$ cat src/rtl/gpio_pad_cfg_pkg.sv
// Shared definitions for the GPIO pad configuration controller.
package gpio_pad_cfg_pkg;

    // Config byte field offsets: [7:5] dm, [4] oeb, [3] inp_dis, [2] slow, [1] vtrip, [0] ib_mode
    localparam int CFG_DM2     = 7;
    localparam int CFG_DM1     = 6;
    localparam int CFG_DM0     = 5;
    localparam int CFG_OEB     = 4;
    localparam int CFG_INP_DIS = 3;
    localparam int CFG_SLOW    = 2;
    localparam int CFG_VTRIP   = 1;
    localparam int CFG_IB_MODE = 0;

    localparam logic [7:0] ADDR_COMMIT = 8'hFF;
    localparam logic [7:0] COMMIT_KEY  = 8'hA5;
    localparam logic [7:0] ADDR_ERRCLR = 8'hFE;

    typedef enum logic [2:0] {
        IDLE = 3'd0,
        ADDR = 3'd1,
        DATA = 3'd2,
        EXEC = 3'd3,
        DONE = 3'd4
    } cfg_state_e;

endpackage

$ cat src/rtl/gpio_pad_cfg_sync.sv
// Multi-flop synchroniser with rising-edge detect on the synchronised value.
module gpio_pad_cfg_sync #(
    parameter int   STAGES  = 2,
    parameter logic RST_VAL = 1'b0
) (
    input  logic clk,
    input  logic rst_n,
    input  logic d_i,
    output logic q_o,
    output logic rise_o
);

    logic [STAGES-1:0] sync_q;
    logic              prev_q;

    // Shift the async input through the synchroniser chain and keep last synced value
    always_ff @(posedge clk or negedge rst_n) begin
        if (!rst_n) begin
            sync_q <= {STAGES{RST_VAL}};
            prev_q <= RST_VAL;
        end else begin
            sync_q <= {sync_q[STAGES-2:0], d_i};
            prev_q <= sync_q[STAGES-1];
        end
    end

    assign q_o    = sync_q[STAGES-1];
    assign rise_o = sync_q[STAGES-1] & ~prev_q;

endmodule

$ cat src/rtl/gpio_pad_cfg_ctrl.sv
// GPIO pad bank configuration controller: serial frames stage per-pad
// config bytes into shadow registers; a keyed commit frame copies all
// shadow bytes to the active registers that drive the pad buses.
// Optional readback shifter enabled by GPIO_PAD_CFG_READBACK_EN.
module gpio_pad_cfg_ctrl
    import gpio_pad_cfg_pkg::*;
#(
    parameter int         NUM_PADS    = 44,
    parameter int         SYNC_STAGES = 2,
    parameter logic [7:0] RESET_CFG   = 8'h30
) (
    input  logic                clk,
    input  logic                resetb,
    input  logic                cfg_sclk,
    input  logic                cfg_csb,
    input  logic                cfg_sdi,
    output logic                cfg_sdo,
    output logic                cfg_commit,
    output logic                cfg_err,
    output logic [NUM_PADS-1:0] gpio_dm0,
    output logic [NUM_PADS-1:0] gpio_dm1,
    output logic [NUM_PADS-1:0] gpio_dm2,
    output logic [NUM_PADS-1:0] gpio_oeb,
    output logic [NUM_PADS-1:0] gpio_inp_dis,
    output logic [NUM_PADS-1:0] gpio_slow_sel,
    output logic [NUM_PADS-1:0] gpio_vtrip_sel,
    output logic [NUM_PADS-1:0] gpio_ib_mode_sel
);

    localparam logic [7:0] NPADS = 8'(NUM_PADS);

    logic sclk_s, sclk_rise, csb_s, sdi_s;
    logic csb_rise_unused, sdi_rise_unused, sync_unused;

    gpio_pad_cfg_sync #(.STAGES(SYNC_STAGES), .RST_VAL(1'b0)) u_sync_sclk (
        .clk(clk), .rst_n(resetb), .d_i(cfg_sclk), .q_o(sclk_s), .rise_o(sclk_rise));
    gpio_pad_cfg_sync #(.STAGES(SYNC_STAGES), .RST_VAL(1'b1)) u_sync_csb (
        .clk(clk), .rst_n(resetb), .d_i(cfg_csb), .q_o(csb_s), .rise_o(csb_rise_unused));
    gpio_pad_cfg_sync #(.STAGES(SYNC_STAGES), .RST_VAL(1'b0)) u_sync_sdi (
        .clk(clk), .rst_n(resetb), .d_i(cfg_sdi), .q_o(sdi_s), .rise_o(sdi_rise_unused));

    assign sync_unused = sclk_s ^ csb_rise_unused ^ sdi_rise_unused;

    cfg_state_e                state_q, state_d;
    logic [3:0]                cnt_q, cnt_d;
    logic [15:0]               sh_q, sh_d;
    logic                      err_q, commit_q;
    logic [NUM_PADS-1:0][7:0]  shadow_q, active_q;
    logic                      exec_wr, exec_commit, err_set, err_clr;

    // Frame FSM state register
    always_ff @(posedge clk or negedge resetb) begin
        if (!resetb) begin
            state_q <= IDLE;
            cnt_q   <= '0;
            sh_q    <= '0;
        end else begin
            state_q <= state_d;
            cnt_q   <= cnt_d;
            sh_q    <= sh_d;
        end
    end

    // Next-state, bit shifting and EXEC decode; csb release is checked before sclk
    always_comb begin
        state_d     = state_q;
        cnt_d       = cnt_q;
        sh_d        = sh_q;
        exec_wr     = 1'b0;
        exec_commit = 1'b0;
        err_set     = 1'b0;
        err_clr     = 1'b0;
        case (state_q)
            IDLE: begin
                if (!csb_s) begin
                    state_d = ADDR;
                    cnt_d   = '0;
                end
            end
            ADDR, DATA: begin
                if (csb_s) begin
                    state_d = IDLE;
                    err_set = 1'b1;
                end else if (sclk_rise) begin
                    sh_d  = {sh_q[14:0], sdi_s};
                    cnt_d = cnt_q + 4'd1;
                    if (cnt_q == 4'd7)  state_d = DATA;
                    if (cnt_q == 4'd15) state_d = EXEC;
                end
            end
            EXEC: begin
                state_d = DONE;
                if (sh_q[15:8] < NPADS) begin
                    exec_wr = 1'b1;
                end else if (sh_q[15:8] == ADDR_COMMIT) begin
                    if (sh_q[7:0] == COMMIT_KEY) exec_commit = 1'b1;
                    else                         err_set     = 1'b1;
                end else if (sh_q[15:8] == ADDR_ERRCLR) begin
                    err_clr = 1'b1;
                end else begin
                    err_set = 1'b1;
                end
            end
            DONE: begin
                if (csb_s)          state_d = IDLE;
                else if (sclk_rise) err_set = 1'b1;
            end
            default: state_d = IDLE;
        endcase
    end

    // Shadow write, atomic commit, sticky error and commit pulse
    always_ff @(posedge clk or negedge resetb) begin
        if (!resetb) begin
            for (int i = 0; i < NUM_PADS; i++) begin
                shadow_q[i] <= RESET_CFG;
                active_q[i] <= RESET_CFG;
            end
            err_q    <= 1'b0;
            commit_q <= 1'b0;
        end else begin
            for (int i = 0; i < NUM_PADS; i++) begin
                if (exec_wr && sh_q[15:8] == 8'(i)) shadow_q[i] <= sh_q[7:0];
            end
            if (exec_commit) active_q <= shadow_q;
            if (err_set)      err_q <= 1'b1;
            else if (err_clr) err_q <= 1'b0;
            commit_q <= exec_commit;
        end
    end

    assign cfg_commit = commit_q;
    assign cfg_err    = err_q;

    // Pad buses come straight from the active flops so they only move on commit
    for (genvar i = 0; i < NUM_PADS; i++) begin : g_pad
        assign gpio_dm0[i]         = active_q[i][CFG_DM0];
        assign gpio_dm1[i]         = active_q[i][CFG_DM1];
        assign gpio_dm2[i]         = active_q[i][CFG_DM2];
        assign gpio_oeb[i]         = active_q[i][CFG_OEB];
        assign gpio_inp_dis[i]     = active_q[i][CFG_INP_DIS];
        assign gpio_slow_sel[i]    = active_q[i][CFG_SLOW];
        assign gpio_vtrip_sel[i]   = active_q[i][CFG_VTRIP];
        assign gpio_ib_mode_sel[i] = active_q[i][CFG_IB_MODE];
    end

`ifdef GPIO_PAD_CFG_READBACK_EN
    logic [7:0] rb_q, rb_byte, rb_addr;
    logic       rb_load, rb_shift;

    assign rb_addr  = {sh_q[6:0], sdi_s};
    assign rb_load  = (state_q == ADDR) && !csb_s && sclk_rise && (cnt_q == 4'd7);
    assign rb_shift = (state_q == DATA) && !csb_s && sclk_rise;

    // Select the addressed pad's active byte; out-of-range addresses read as 0
    always_comb begin
        rb_byte = '0;
        for (int i = 0; i < NUM_PADS; i++) begin
            if (rb_addr == 8'(i)) rb_byte = active_q[i];
        end
    end

    // Readback shifter: load at end of address, shift once per data bit
    always_ff @(posedge clk or negedge resetb) begin
        if (!resetb)       rb_q <= '0;
        else if (rb_load)  rb_q <= rb_byte;
        else if (rb_shift) rb_q <= {rb_q[6:0], 1'b0};
    end

    assign cfg_sdo = rb_q[7];
`else
    assign cfg_sdo = 1'b0;
`endif

endmodule

$ cat config.mk
export PLATFORM = ihp-sg13g2
export DESIGN_NAME = gpio_pad_cfg_ctrl
export DESIGN_NICKNAME = d
export VERILOG_FILES = /design/src/rtl/gpio_pad_cfg_pkg.sv /design/src/rtl/gpio_pad_cfg_sync.sv /design/src/rtl/gpio_pad_cfg_ctrl.sv
export SDC_FILE = /design/constraint.sdc
export NUM_CORES = 1
export LEC_CHECK = 0
export BUFFER_PORTS_ARGS = -buffer_cell sg13g2_buf_2
export CAP_MARGIN = 0
export CORE_UTILIZATION = 40
export DETAILED_ROUTE_END_ITERATION = 7
export PLACE_DENSITY = 0.69
export RECOVER_POWER = 25
export SYNTH_ARGS = -nofsm -noshare
export SYNTH_HDL_FRONTEND = slang
export SYNTH_SLANG_ARGS = --single-unit
export TNS_END_PERCENT = 10
$ cat constraint.sdc
create_clock -name clk -period 3.4 [get_ports clk]
set_input_delay 0.17 -clock clk [delete_from_list [all_inputs] [get_ports clk]]
set_output_delay 0.17 -clock clk [all_outputs]
set_load 0.05 [all_outputs]
==> qor.txt, run 1 <==
cell taking the most area after synthesis -> dfrbpq_1
Post-Route WL -> 103000 um
layout cell share with drive strength beyond 1 -> 18.2%
Synth Flop Type -> dfrbpq_1
Die H -> 398 um
Req. time, crit path -> 3.64 ns
Worst Max-Slew Pin Slew -> 0.953 ns
crit start category -> register
Fin Setup TNS -> 0 ns
Most common cell on crit path -> buf_1
Final Slew Violations -> 0
crit share post-route -> 74.9%
grt Metal2 use -> 19.5%
Metal4 GRT Util -> 0.0635%
RSZ-0062 raised after global routing -> no
Root Buffer -> buf_16
maximum vdd drop -> 11.2 mV
area delta synth->final -> 16.0%
Post-Syn Instances -> 2033
Max Cap Viol -> 0
violated checks -> max-fanout violations
CTS tree -> done
Port Buffer Count -> 358
most frequent cell after synthesis -> dfrbpq_1
Sinks on Clock Net -> 736
Hold Path Cell Cnt -> 0
CP top delay family -> simple AND/OR/NAND/NOR gates
status -> finished, violations left
Die ar. -> 158000 um2
Worst Min Path Start -> u_sync_sdi.sync_q[0]
crit path buf inv count -> 2
post-DP HPWL -> 79100 um
slowest stage cell, crit path -> nor4_1
Max FO, Critical Path -> 8
Die X-Extent -> 398 um
Critical R2R Launch -> state_q[1]
Worst Reg-to-Reg Cells -> 6
area of the core -> 130000 um2
Finished Core Util -> 47.0%
Setup CP Type -> register to register
FP Rows -> 95
max-fanout violation count -> 1
Inserted Clock Buffers -> 109
Final Critical Period -> 2.55 ns
R2R Path End -> shadow_q[143]
Hold WC Path Type -> register to register
Mapped Area -> 52700 um2
largest incremental delay on the critical path -> 0.84 ns
Total GRT Usage -> 8.37%
Max Clock Skew -> 0.0260 ns
vias in the first global route -> 18484
Nets -> 2632
Power Total -> 19.5 mW
num ports -> 360
grt ovf -> 0
Final Setup Violations -> 0
Max Clock Freq -> 393 MHz
Leakage Power -> 4780 nW
Synth Register Bits -> 736
Max transition margin -> 62.0%
Post-Syn Nets -> 2038
final hold violation count -> 0
setup bufs post-CTS -> 0
worst-path cell chain -> nand3b_1 -> nor4_1 -> buf_1 -> nand2_1 -> buf_1 -> mux2_1
final antenna diode count -> 0
Worst Hold Path EP -> u_sync_sdi.sync_q[1]
synth unique cells -> 29
Clock Path Buffers -> 3
initial antenna violation count -> 0
Starting Density -> 40.5%
Synth top area share -> 68.5%
CP arrival -> 2.79 ns
Metal3 global-route usage -> 14.3%
YS warnings -> 1
post-DR wirelength/cell -> 39.3 um
DRC errors left -> 0
synth top area cells -> dfrbpq_1, mux2_1, o21ai_1
Reg clk slew, reported paths -> 0.03 ns
Detail Route Antenna Nets -> 0
gr busiest metal -> Metal2
DR iter-0 viols -> 681
sequential area share after synthesis -> 68.5%
htree depth -> 4
PwrDens -> 319 nW/um2
tap cells -> 0
commonest cells in the synthesized netlist -> dfrbpq_1, mux2_1, nand2_1
first-pass GRT wire length -> 152000 um
routed vias -> 16855
GPL Wtd Cong -> 0.534
Worst R2R Setup Slack -> 0.85 ns
via density per instance -> 6.41
First-pass DRT Iterations -> 4
clock insertion delay at the later pin of the skew report -> 0.36 ns
CP endpoint kind -> register
pin count of the biggest net entering global routing -> 17
Avg Cell Area, Syn -> 25.9 um2
kinds of logic (layout without fill, tap and decap cells):
logic type | after synthesis | in the layout | synth area share [%]
flip-flops | 736 | 736 | 68.5
multiplexers | 541 | 541 | 18.6
AND/OR/NAND/NOR | 282 | 282 | 4.27
buffers and inverters | 272 | 868 | 5.14
AO/OA/AOI/OAI | 200 | 200 | 3.46
other | 1 | 1 | 0.0138
XOR/XNOR | 1 | 1 | 0.0276
layout make-up:
cell class | instances | area [um2]
fillers | 6959 | 69000
flip-flops and latches | 736 | 36100
multi-input cells | 1024 | 13900
repair buffers | 658 | 5500
clock buffers | 113 | 5130
inverters | 97 | 528
tie cells | 1 | 7.26
report_power, final:
part | switching [mW] | total, mW | internal, mW
logic | 0.338 | 0.404 | 0.0656
registers | 0.0151 | 11.8 | 11.7
clock network | 2.49 | 7.31 | 4.82
total | 2.84 | 19.5 | 16.6
layer usage:
layer / up-vias / part of all wire (%) / wire [um]
Metal3: 148 / 47 / 48900
Metal4: 0 / 0.96 / 994
Metal2: 8027 / 52 / 53300
Metal5: - / 0 / 0
Metal1: 8680 / - / -
cells in the final DEF (no fill, tap or decap), types with 3 or more instances in the layout:
cell,instances
nand2b_1,7
nor2b_1,3
nand4_1,7
a21oi_1,7
dlygate4sd3_1,3
nor2_1,15
mux2_1,541
nand3_1,15
buf_8,4
buf_2,347
buf_16,113
nand2_2,10
nand2_1,206
nor3_1,4
o21ai_1,190
buf_1,303
or2_1,3
inv_1,97
dfrbpq_1,736
registers in the layout, summed over array words and instances, names as in the netlist:
name	flops
u_sync_sdi.sync_q	2
u_sync_sclk.prev_q	1
state_q	3
gpio_inp_dis	44
gpio_vtrip_sel	44
gpio_ib_mode_sel	44
shadow_q	352
gpio_oeb	44
cnt_q	4
sh_q	16
gpio_dm1	44
gpio_dm2	44
cfg_err	1
gpio_dm0	44
u_sync_sclk.sync_q	2
u_sync_csb.sync_q	2
gpio_slow_sel	44
cfg_commit	1
per-stage QoR:
step / cells / hold WS [ns] / instance area [um2] / worst slack, ns
after global placement: 2513 / 0.186 / 56000 / 0.937
after detailed placement: 2513 / 0.184 / 56000 / 0.876
after global routing: 2629 / 0.191 / 61100 / 0.666
after floorplan: 2033 / 0.184 / 52700 / 2.11
final: 2629 / 0.191 / 61100 / 0.853
after CTS: 2629 / 0.191 / 61200 / 0.877
how the worst max path moves through the flow:
stage | startpoint | end | slack, ns | depth (start not counted)
after floorplan | state_q[0] | gpio_dm1[10] | 2.11 | 9
after global placement | state_q[1] | shadow_q[142] | 0.94 | 6
after detailed placement | state_q[1] | shadow_q[143] | 0.88 | 6
after CTS | state_q[1] | shadow_q[143] | 0.88 | 6
after global routing | state_q[1] | shadow_q[143] | 0.67 | 6
final | state_q[1] | shadow_q[143] | 0.85 | 6
what timing repair did:
action,in CTS,in global routing
setup endpoints to repair,0,0
hold buffers,3,0
hold endpoints to repair,3,0
resized for setup,0,0
Power figures use the tool's default switching activity.
==> run 2: changes to the inputs <==
ABC_AREA = 1   (was not set)
PLACE_DENSITY = 0.71   (was 0.69)
clock period = 2.3 ns   (was 3.4 ns; I/O delays follow)
==> run 2 against run 1 <==
  * Clock skew decreased by 0.017 ns
  * First-iteration DRC count increased by 66%
  * Utilization decreased by 2.0 points
  * The flow still finishes with violations (max-fanout violations)
  * Final area increased by 9.7%
  * Sequential power increased by 53%
==> qor.txt, run 2 <==
status -> finished, violations left
violated checks -> max-fanout violations
Finished Core Util -> 45.0% (-2.0 points)
cell taking the most area after synthesis -> dfrbpq_1
Sinks on Clock Net -> 736 (unchanged)
Die H -> 423 um (+6.2%)
Layout fillers -> 8742 (+26%)
via density per instance -> 5.80 (-9.5%)
crit path buf inv count -> 3 (+1)
final hold violation count -> 0 (unchanged)
Max FO, Critical Path -> 8 (unchanged)
RSZ-0062 raised after global routing -> no
Clock Path Buffers -> 3 (unchanged)
synth unique cells -> 26 (-10%)
max FFs per register -> 352 (unchanged)
Detail Route Antenna Nets -> 0 (unchanged)
DR iter-0 viols -> 1129 (+66%)
routed vias -> 23806 (+41%)
Final Critical Period -> 1.97 ns (-0.575 ns)
GPL Wtd Cong -> 0.528 (-0.99%)
Die ar. -> 179000 um2 (+13%)
pin count of the biggest net entering global routing -> 17 (unchanged)
Post-Route WL -> 123000 um (+19%)
Max Clock Freq -> 507 MHz (+29%)
Post-Syn Instances -> 3394 (+67%)
final cell count without fillers -> 4103 (+56%)
Biggest register -> shadow_q
DP Worst Slack -> 0.324 ns (-0.552 ns)
Hold WC Path Type -> register to register
clock insertion delay at the later pin of the skew report -> 0.35 ns (about the same)
num ports -> 360 (unchanged)
Max transition margin -> 73.3% (+11 points)
Starting Density -> 40.3% (-0.19 points)
Fin Setup TNS -> 0 ns (unchanged)
Total GRT Usage -> 8.77% (+0.40 points)
Reg clk slew, reported paths -> 0.03 ns (about the same)
Root Buffer -> buf_16
post-DR wirelength/cell -> 29.9 um (-24%)
PwrDens -> 470 nW/um2 (+47%)
Worst Max-Slew Pin Slew -> 0.670 ns (-0.283 ns)
First-pass DRT Iterations -> 4 (unchanged)
synth top area cells -> dfrbpq_1, nand2_1, o21ai_1
worst-path cell chain -> nand2_2 -> nor2_2 -> nand2_2 -> nor3_2 -> nand2_2 -> buf_8 -> buf_1 -> buf_1 -> nand2_1 -> o21ai_1
Synth Flop Type -> dfrbpq_1
final worst slack -> 0.328 ns (-0.525 ns)
Final Slew Violations -> 0 (unchanged)
Post-Syn Nets -> 3399 (+67%)
crit start category -> register
Inserted Clock Buffers -> 109 (unchanged)
CP top delay family -> simple AND/OR/NAND/NOR gates
most frequent cells in the layout -> dfrbpq_1, nand2_1, buf_1
most frequent cell after synthesis -> dfrbpq_1
FP Rows -> 102 (+7.4%)
post-DP HPWL -> 93800 um (+19%)
grt ovf -> 0 (unchanged)
CTS tree -> done
area of the core -> 149000 um2 (+15%)
slowest stage cell, crit path -> nand2_2
Power Total -> 31.5 mW (+62%)
first-pass GRT wire length -> 183000 um (+20%)
area delta synth->final -> 11.6%
YS warnings -> 1 (unchanged)
most common cell after layout, fill and taps aside -> dfrbpq_1
vias in the first global route -> 24964 (+35%)
final antenna diode count -> 0 (unchanged)
Most common cell on crit path -> nand2_2
Max Cap Viol -> 0 (unchanged)
Mapped Area -> 60100 um2 (+14%)
layout cell share with drive strength beyond 1 -> 17.5% (-0.66 points)
placed cell count -> 3987 (+59%)
Die X-Extent -> 423 um (+6.2%)
Synth top area share -> 60.0% (-8.4 points)
Synth Register Bits -> 736 (unchanged)
htree depth -> 4 (unchanged)
CP arrival -> 2.19 ns (-0.60 ns)
Setup CP Type -> register to register
Nets -> 4106 (+56%)
Leakage Power -> 5500 nW (+15%)
DRC errors left -> 0 (unchanged)
tap cells -> 0 (unchanged)
initial antenna violation count -> 0 (unchanged)
Final Setup Violations -> 0 (unchanged)
Max Clock Skew -> 0.00903 ns (-0.0170 ns)
Req. time, crit path -> 2.52 ns (-1.12 ns)
Port Buffer Count -> 358 (unchanged)
commonest cells in the synthesized netlist -> dfrbpq_1, nand2_1, inv_1
setup bufs post-CTS -> 0 (unchanged)
max-fanout violation count -> 1 (unchanged)
crit share post-route -> 85.7% (+11 points)
maximum vdd drop -> 8.69 mV (-23%)
largest incremental delay on the critical path -> 0.34 ns (-0.50 ns)
CP endpoint kind -> register
sequential area share after synthesis -> 60.0% (-8.4 points)
Avg Cell Area, Syn -> 17.7 um2 (-32%)
run 2: cell types whose count changed after synthesis, moves of 8 or more:
cell / previous run / this run
buf_2: 36 / 63
nand2_2: 10 / 209
nand2_1: 206 / 695
nor3_1: 4 / 100
buf_8: 28 / 37
mux2_1: 541 / 5
o21ai_1: 190 / 365
nand3_1: 15 / 268
nand4_1: 7 / 32
nor2_1: 15 / 225
inv_1: 97 / 462
inv_2: 0 / 11
buf_16: 0 / 57
nor2_2: 0 / 8
run 2: worst register-to-register path, stage by stage, from the launching register on:
cell and delay [ns]:
dfrbpq_1 0.27, nand2_2 0.14, nor2_2 0.21, nand2_2 0.11, nor3_2 0.09, nand2_2 0.34, buf_8 0.20, buf_1 0.15
buf_1 0.20, nand2_1 0.09, o21ai_1 0.06
run 2: layout make-up:
class	instances	area [um2]	area share [%]
inverters	474	2610	3.89
clock buffers	113	5130	7.64
flip-flops and latches	736	36100	53.8
tie cells	1	7.26	0.0108
repair buffers	856	6970	10.4
multi-input cells	1923	16300	24.3
run 2: logic make-up after synthesis:
kind of cell	synth area share, %
AO/OA/AOI/OAI	5.64
multiplexers	0.151
XOR/XNOR	0.0483
flip-flops	60.0
other	0.0121
buffers and inverters	12.9
AND/OR/NAND/NOR	21.3
run 2: through the flow:
stage          hold WS (ns)  instance area (um2)
4_1_cts              0.0353                67200
6_report              0.191                67100
3_3_place_gp          0.185                62000
2_1_floorplan         0.147                60100
3_5_place_dp          0.185                62000
5_1_grt               0.178                67100
run 2: worst paths after layout:
kind | from | to | slack, ns | cells after the start
worst max-delay path | sh_q[9] | gpio_oeb[1] | 0.33 | 10
worst min-delay path | u_sync_sdi.sync_q[0] | u_sync_sdi.sync_q[1] | 0.19 | 0
worst max register to register | sh_q[9] | gpio_oeb[1] | 0.33 | 10
worst min register to register | u_sync_sdi.sync_q[0] | u_sync_sdi.sync_q[1] | 0.19 | 0
max in group asynchronous | resetb | shadow_q[190] | 0.88 | 5
min in group asynchronous | resetb | gpio_dm0[6] | 0.24 | 1
run 2: where the power goes:
part / total, mW / internal, mW / switching (mW)
combinational: 2.47 / 0.508 / 1.96
sequential: 18.1 / 17.9 / 0.214
clock: 10.9 / 7.13 / 3.79
run 2: layer usage:
| metal | GRT usage, % | wire, um | up-vias |
|---|---|---|---|
| Metal5 | 0 | 16 | - |
| Metal4 | 0.112 | 1960 | 4 |
| Metal3 | 15.1 | 58000 | 326 |
| Metal2 | 20.3 | 62700 | 10924 |
| Metal1 | - | - | 12552 |
run 2: repair_timing:
item | in CTS | in global routing
gates resized for setup | 0 | 0
hold endpoints to repair | 3 | 0
hold buffers | 3 | 0
==> run 3: changes to the inputs <==
RECOVER_POWER = 50   (was 25)
SLEW_MARGIN = 20   (was not set)
==> run 3 against run 2 <==
  * The flow still finishes with violations (max-fanout violations)
  * First-iteration DRC count is 2.5% higher
  * Sequential share of layout area increased by 0.28 points
  * Register-to-register slack hardly changed
  * Count of clock-buffer cells in the layout is the same
  * Worst setup slack got worse by 0.0099 ns
  * Via count shrank 0.24%
  * Clock skew hardly changed
  * Utilization down 0.23 points
==> qor.txt, run 3 (same netlist as run 2, synthesis figures left out) <==
Setup CP Type -> register to register
pin count of the biggest net entering global routing -> 17 (unchanged)
post-CTS sizing -> 0 (unchanged)
First-pass DRT Iterations -> 5 (+1)
clock insertion delay at the later pin of the skew report -> 0.35 ns (about the same)
Post-Route WL -> 123000 um (-0.16%)
Die X-Extent -> 423 um (unchanged)
final worst slack -> 0.318 ns (-0.00986 ns)
CTS tree -> done
CP endpoint kind -> register
final instance area -> 66700 um2 (-0.52%)
Worst Min Path Start -> u_sync_sdi.sync_q[0]
htree depth -> 4 (unchanged)
post-DR wirelength/cell -> 29.9 um (-0.16%)
Starting Density -> 40.3% (unchanged)
placed cell count -> 3987 (unchanged)
Clock Path Buffers -> 3 (unchanged)
Die ar. -> 179000 um2 (unchanged)
layout cell share with drive strength beyond 1 -> 12.8% (-4.7 points)
Fin Setup TNS -> 0 ns (unchanged)
most common cell after layout, fill and taps aside -> dfrbpq_1
RSZ-0062 raised after global routing -> no
Final Slew Violations -> 0 (unchanged)
Critical path origin -> sh_q[9]
Die H -> 423 um (unchanged)
maximum vdd drop -> 8.67 mV (-0.31%)
Max Clock Freq -> 505 MHz (-0.50%)
num ports -> 360 (unchanged)
Hold WC Path Type -> register to register
Final Setup Violations -> 0 (unchanged)
GPL Wtd Cong -> 0.528 (unchanged)
via density per instance -> 5.79 (-0.24%)
vias in the first global route -> 24964 (unchanged)
crit share post-route -> 86.2% (+0.43 points)
Req. time, crit path -> 2.50 ns (-0.02 ns)
Nets -> 4106 (unchanged)
Critical R2R Launch -> sh_q[9]
DR WL Metal3 -> 58000 um (about the same)
WL Metal4 -> 1780 um (-9.1%)
DP Worst Slack -> 0.324 ns (unchanged)
status -> finished, violations left
setup bufs post-CTS -> 0 (unchanged)
violated checks -> max-fanout violations
area of the core -> 149000 um2 (unchanged)
switching pwr -> 5.96 mW (about the same)
crit start category -> register
Max Cap Viol -> 0 (unchanged)
first-pass GRT wire length -> 183000 um (unchanged)
internal power -> 25.5 mW (about the same)
max-fanout violation count -> 1 (unchanged)
DRC errors left -> 0 (unchanged)
max FFs per register -> 352 (unchanged)
Port Buffer Count -> 358 (unchanged)
most frequent cells in the layout -> dfrbpq_1, nand2_1, buf_1
routed vias -> 23750 (-0.24%)
Worst Max-Slew Pin Slew -> 0.674 ns (+0.00394 ns)
Root Buffer -> buf_16
Biggest register -> shadow_q
Sinks on Clock Net -> 736 (unchanged)
Max FO, Critical Path -> 8 (unchanged)
final antenna diode count -> 0 (unchanged)
Total GRT Usage -> 8.77% (unchanged)
Clock power frac -> 34.7% (about the same)
Seq pwr share -> 57.5% (about the same)
CP arrival -> 2.18 ns (about the same)
final cell count without fillers -> 4103 (unchanged)
PwrDens -> 472 nW/um2 (+0.51%)
tap cells -> 0 (unchanged)
Leakage Power -> 5490 nW (about the same)
switch share -> 18.9% (about the same)
initial antenna violation count -> 0 (unchanged)
FP Rows -> 102 (unchanged)
Max Clock Skew -> 0.00864 ns (-0.000391 ns)
area delta synth->final -> 11.0%
Max transition margin -> 73.1% (-0.16 points)
hold_buf cts -> 3 (unchanged)
DR iter-0 viols -> 1157 (+2.5%)
grt ovf -> 0 (unchanged)
Final Critical Period -> 1.98 ns (+0.00986 ns)
DRT Metal2 WL -> 62700 um (about the same)
final hold violation count -> 0 (unchanged)
Detail Route Antenna Nets -> 0 (unchanged)
Reg clk slew, reported paths -> 0.03 ns (about the same)
Inserted Clock Buffers -> 109 (unchanged)
post-DP HPWL -> 93800 um (unchanged)
Comb power frac -> 7.8% (about the same)
Area after DPL -> 62000 um2 (unchanged)
## run 3: cell types whose count changed in the layout (fill, tap and decap cells not counted)
cell,delta
buf_1,+193
buf_2,-193
## run 3: area by class of cell
type	count	area [um2]
timing repair buffer	856	6620
clock buffer	113	5130
multi-input combinational	1923	16300
inverter	474	2610
sequential	736	36100
tie	1	7.26
fill	8832	82500
## run 3: worst max-delay path: stages, from the launching register on
cell,delay (ns)
dfrbpq_1,0.27
nand2_2,0.14
nor2_2,0.21
nand2_2,0.10
nor3_2,0.09
nand2_2,0.34
buf_8,0.19
buf_1,0.16
buf_1,0.19
o21ai_1,0.14
## run 3: power groups by stage
stage | clock [mW] | sequential, mW | combinational (mW)
3_3_place_gp | 0 | 18.2 | 2.47
3_5_place_dp | 0 | 18.2 | 2.49
6_report | 10.9 | 18.1 | 2.46
2_1_floorplan | 0 | 18.1 | 1.44
5_1_grt | 11.5 | 18.1 | 2.75
4_1_cts | 11.0 | 18.1 | 2.51
## run 3: routing by layer
metal	part of all wire [%]	global-route usage (%)	up-vias
Metal1	-	-	12555
Metal2	51	20.3	10915
Metal3	47	15.1	276
Metal4	1.5	0.112	4
Metal5	0.012	0	-
## run 3: path summary, 6_finish.rpt
path | depth (start not counted) | slack, ns | to
worst max-delay path | 9 | 0.32 | gpio_dm1[31]
worst min-delay path | 0 | 0.19 | u_sync_sdi.sync_q[1]
worst max register to register | 9 | 0.32 | gpio_dm1[31]
worst min register to register | 0 | 0.19 | u_sync_sdi.sync_q[1]
max in group asynchronous | 5 | 0.88 | shadow_q[190]
min in group asynchronous | 1 | 0.23 | gpio_dm0[6]
## run 3: stage by stage
step                utilization (%)  total power, mW  hold slack, ns
CTS                            45.0             31.6          0.0353
global route                   44.7             32.3           0.178
global placement               41.5             20.7           0.185
finish                         44.7             31.5           0.191
floorplan                         -             19.6           0.147
detailed placement             41.6             20.7           0.185
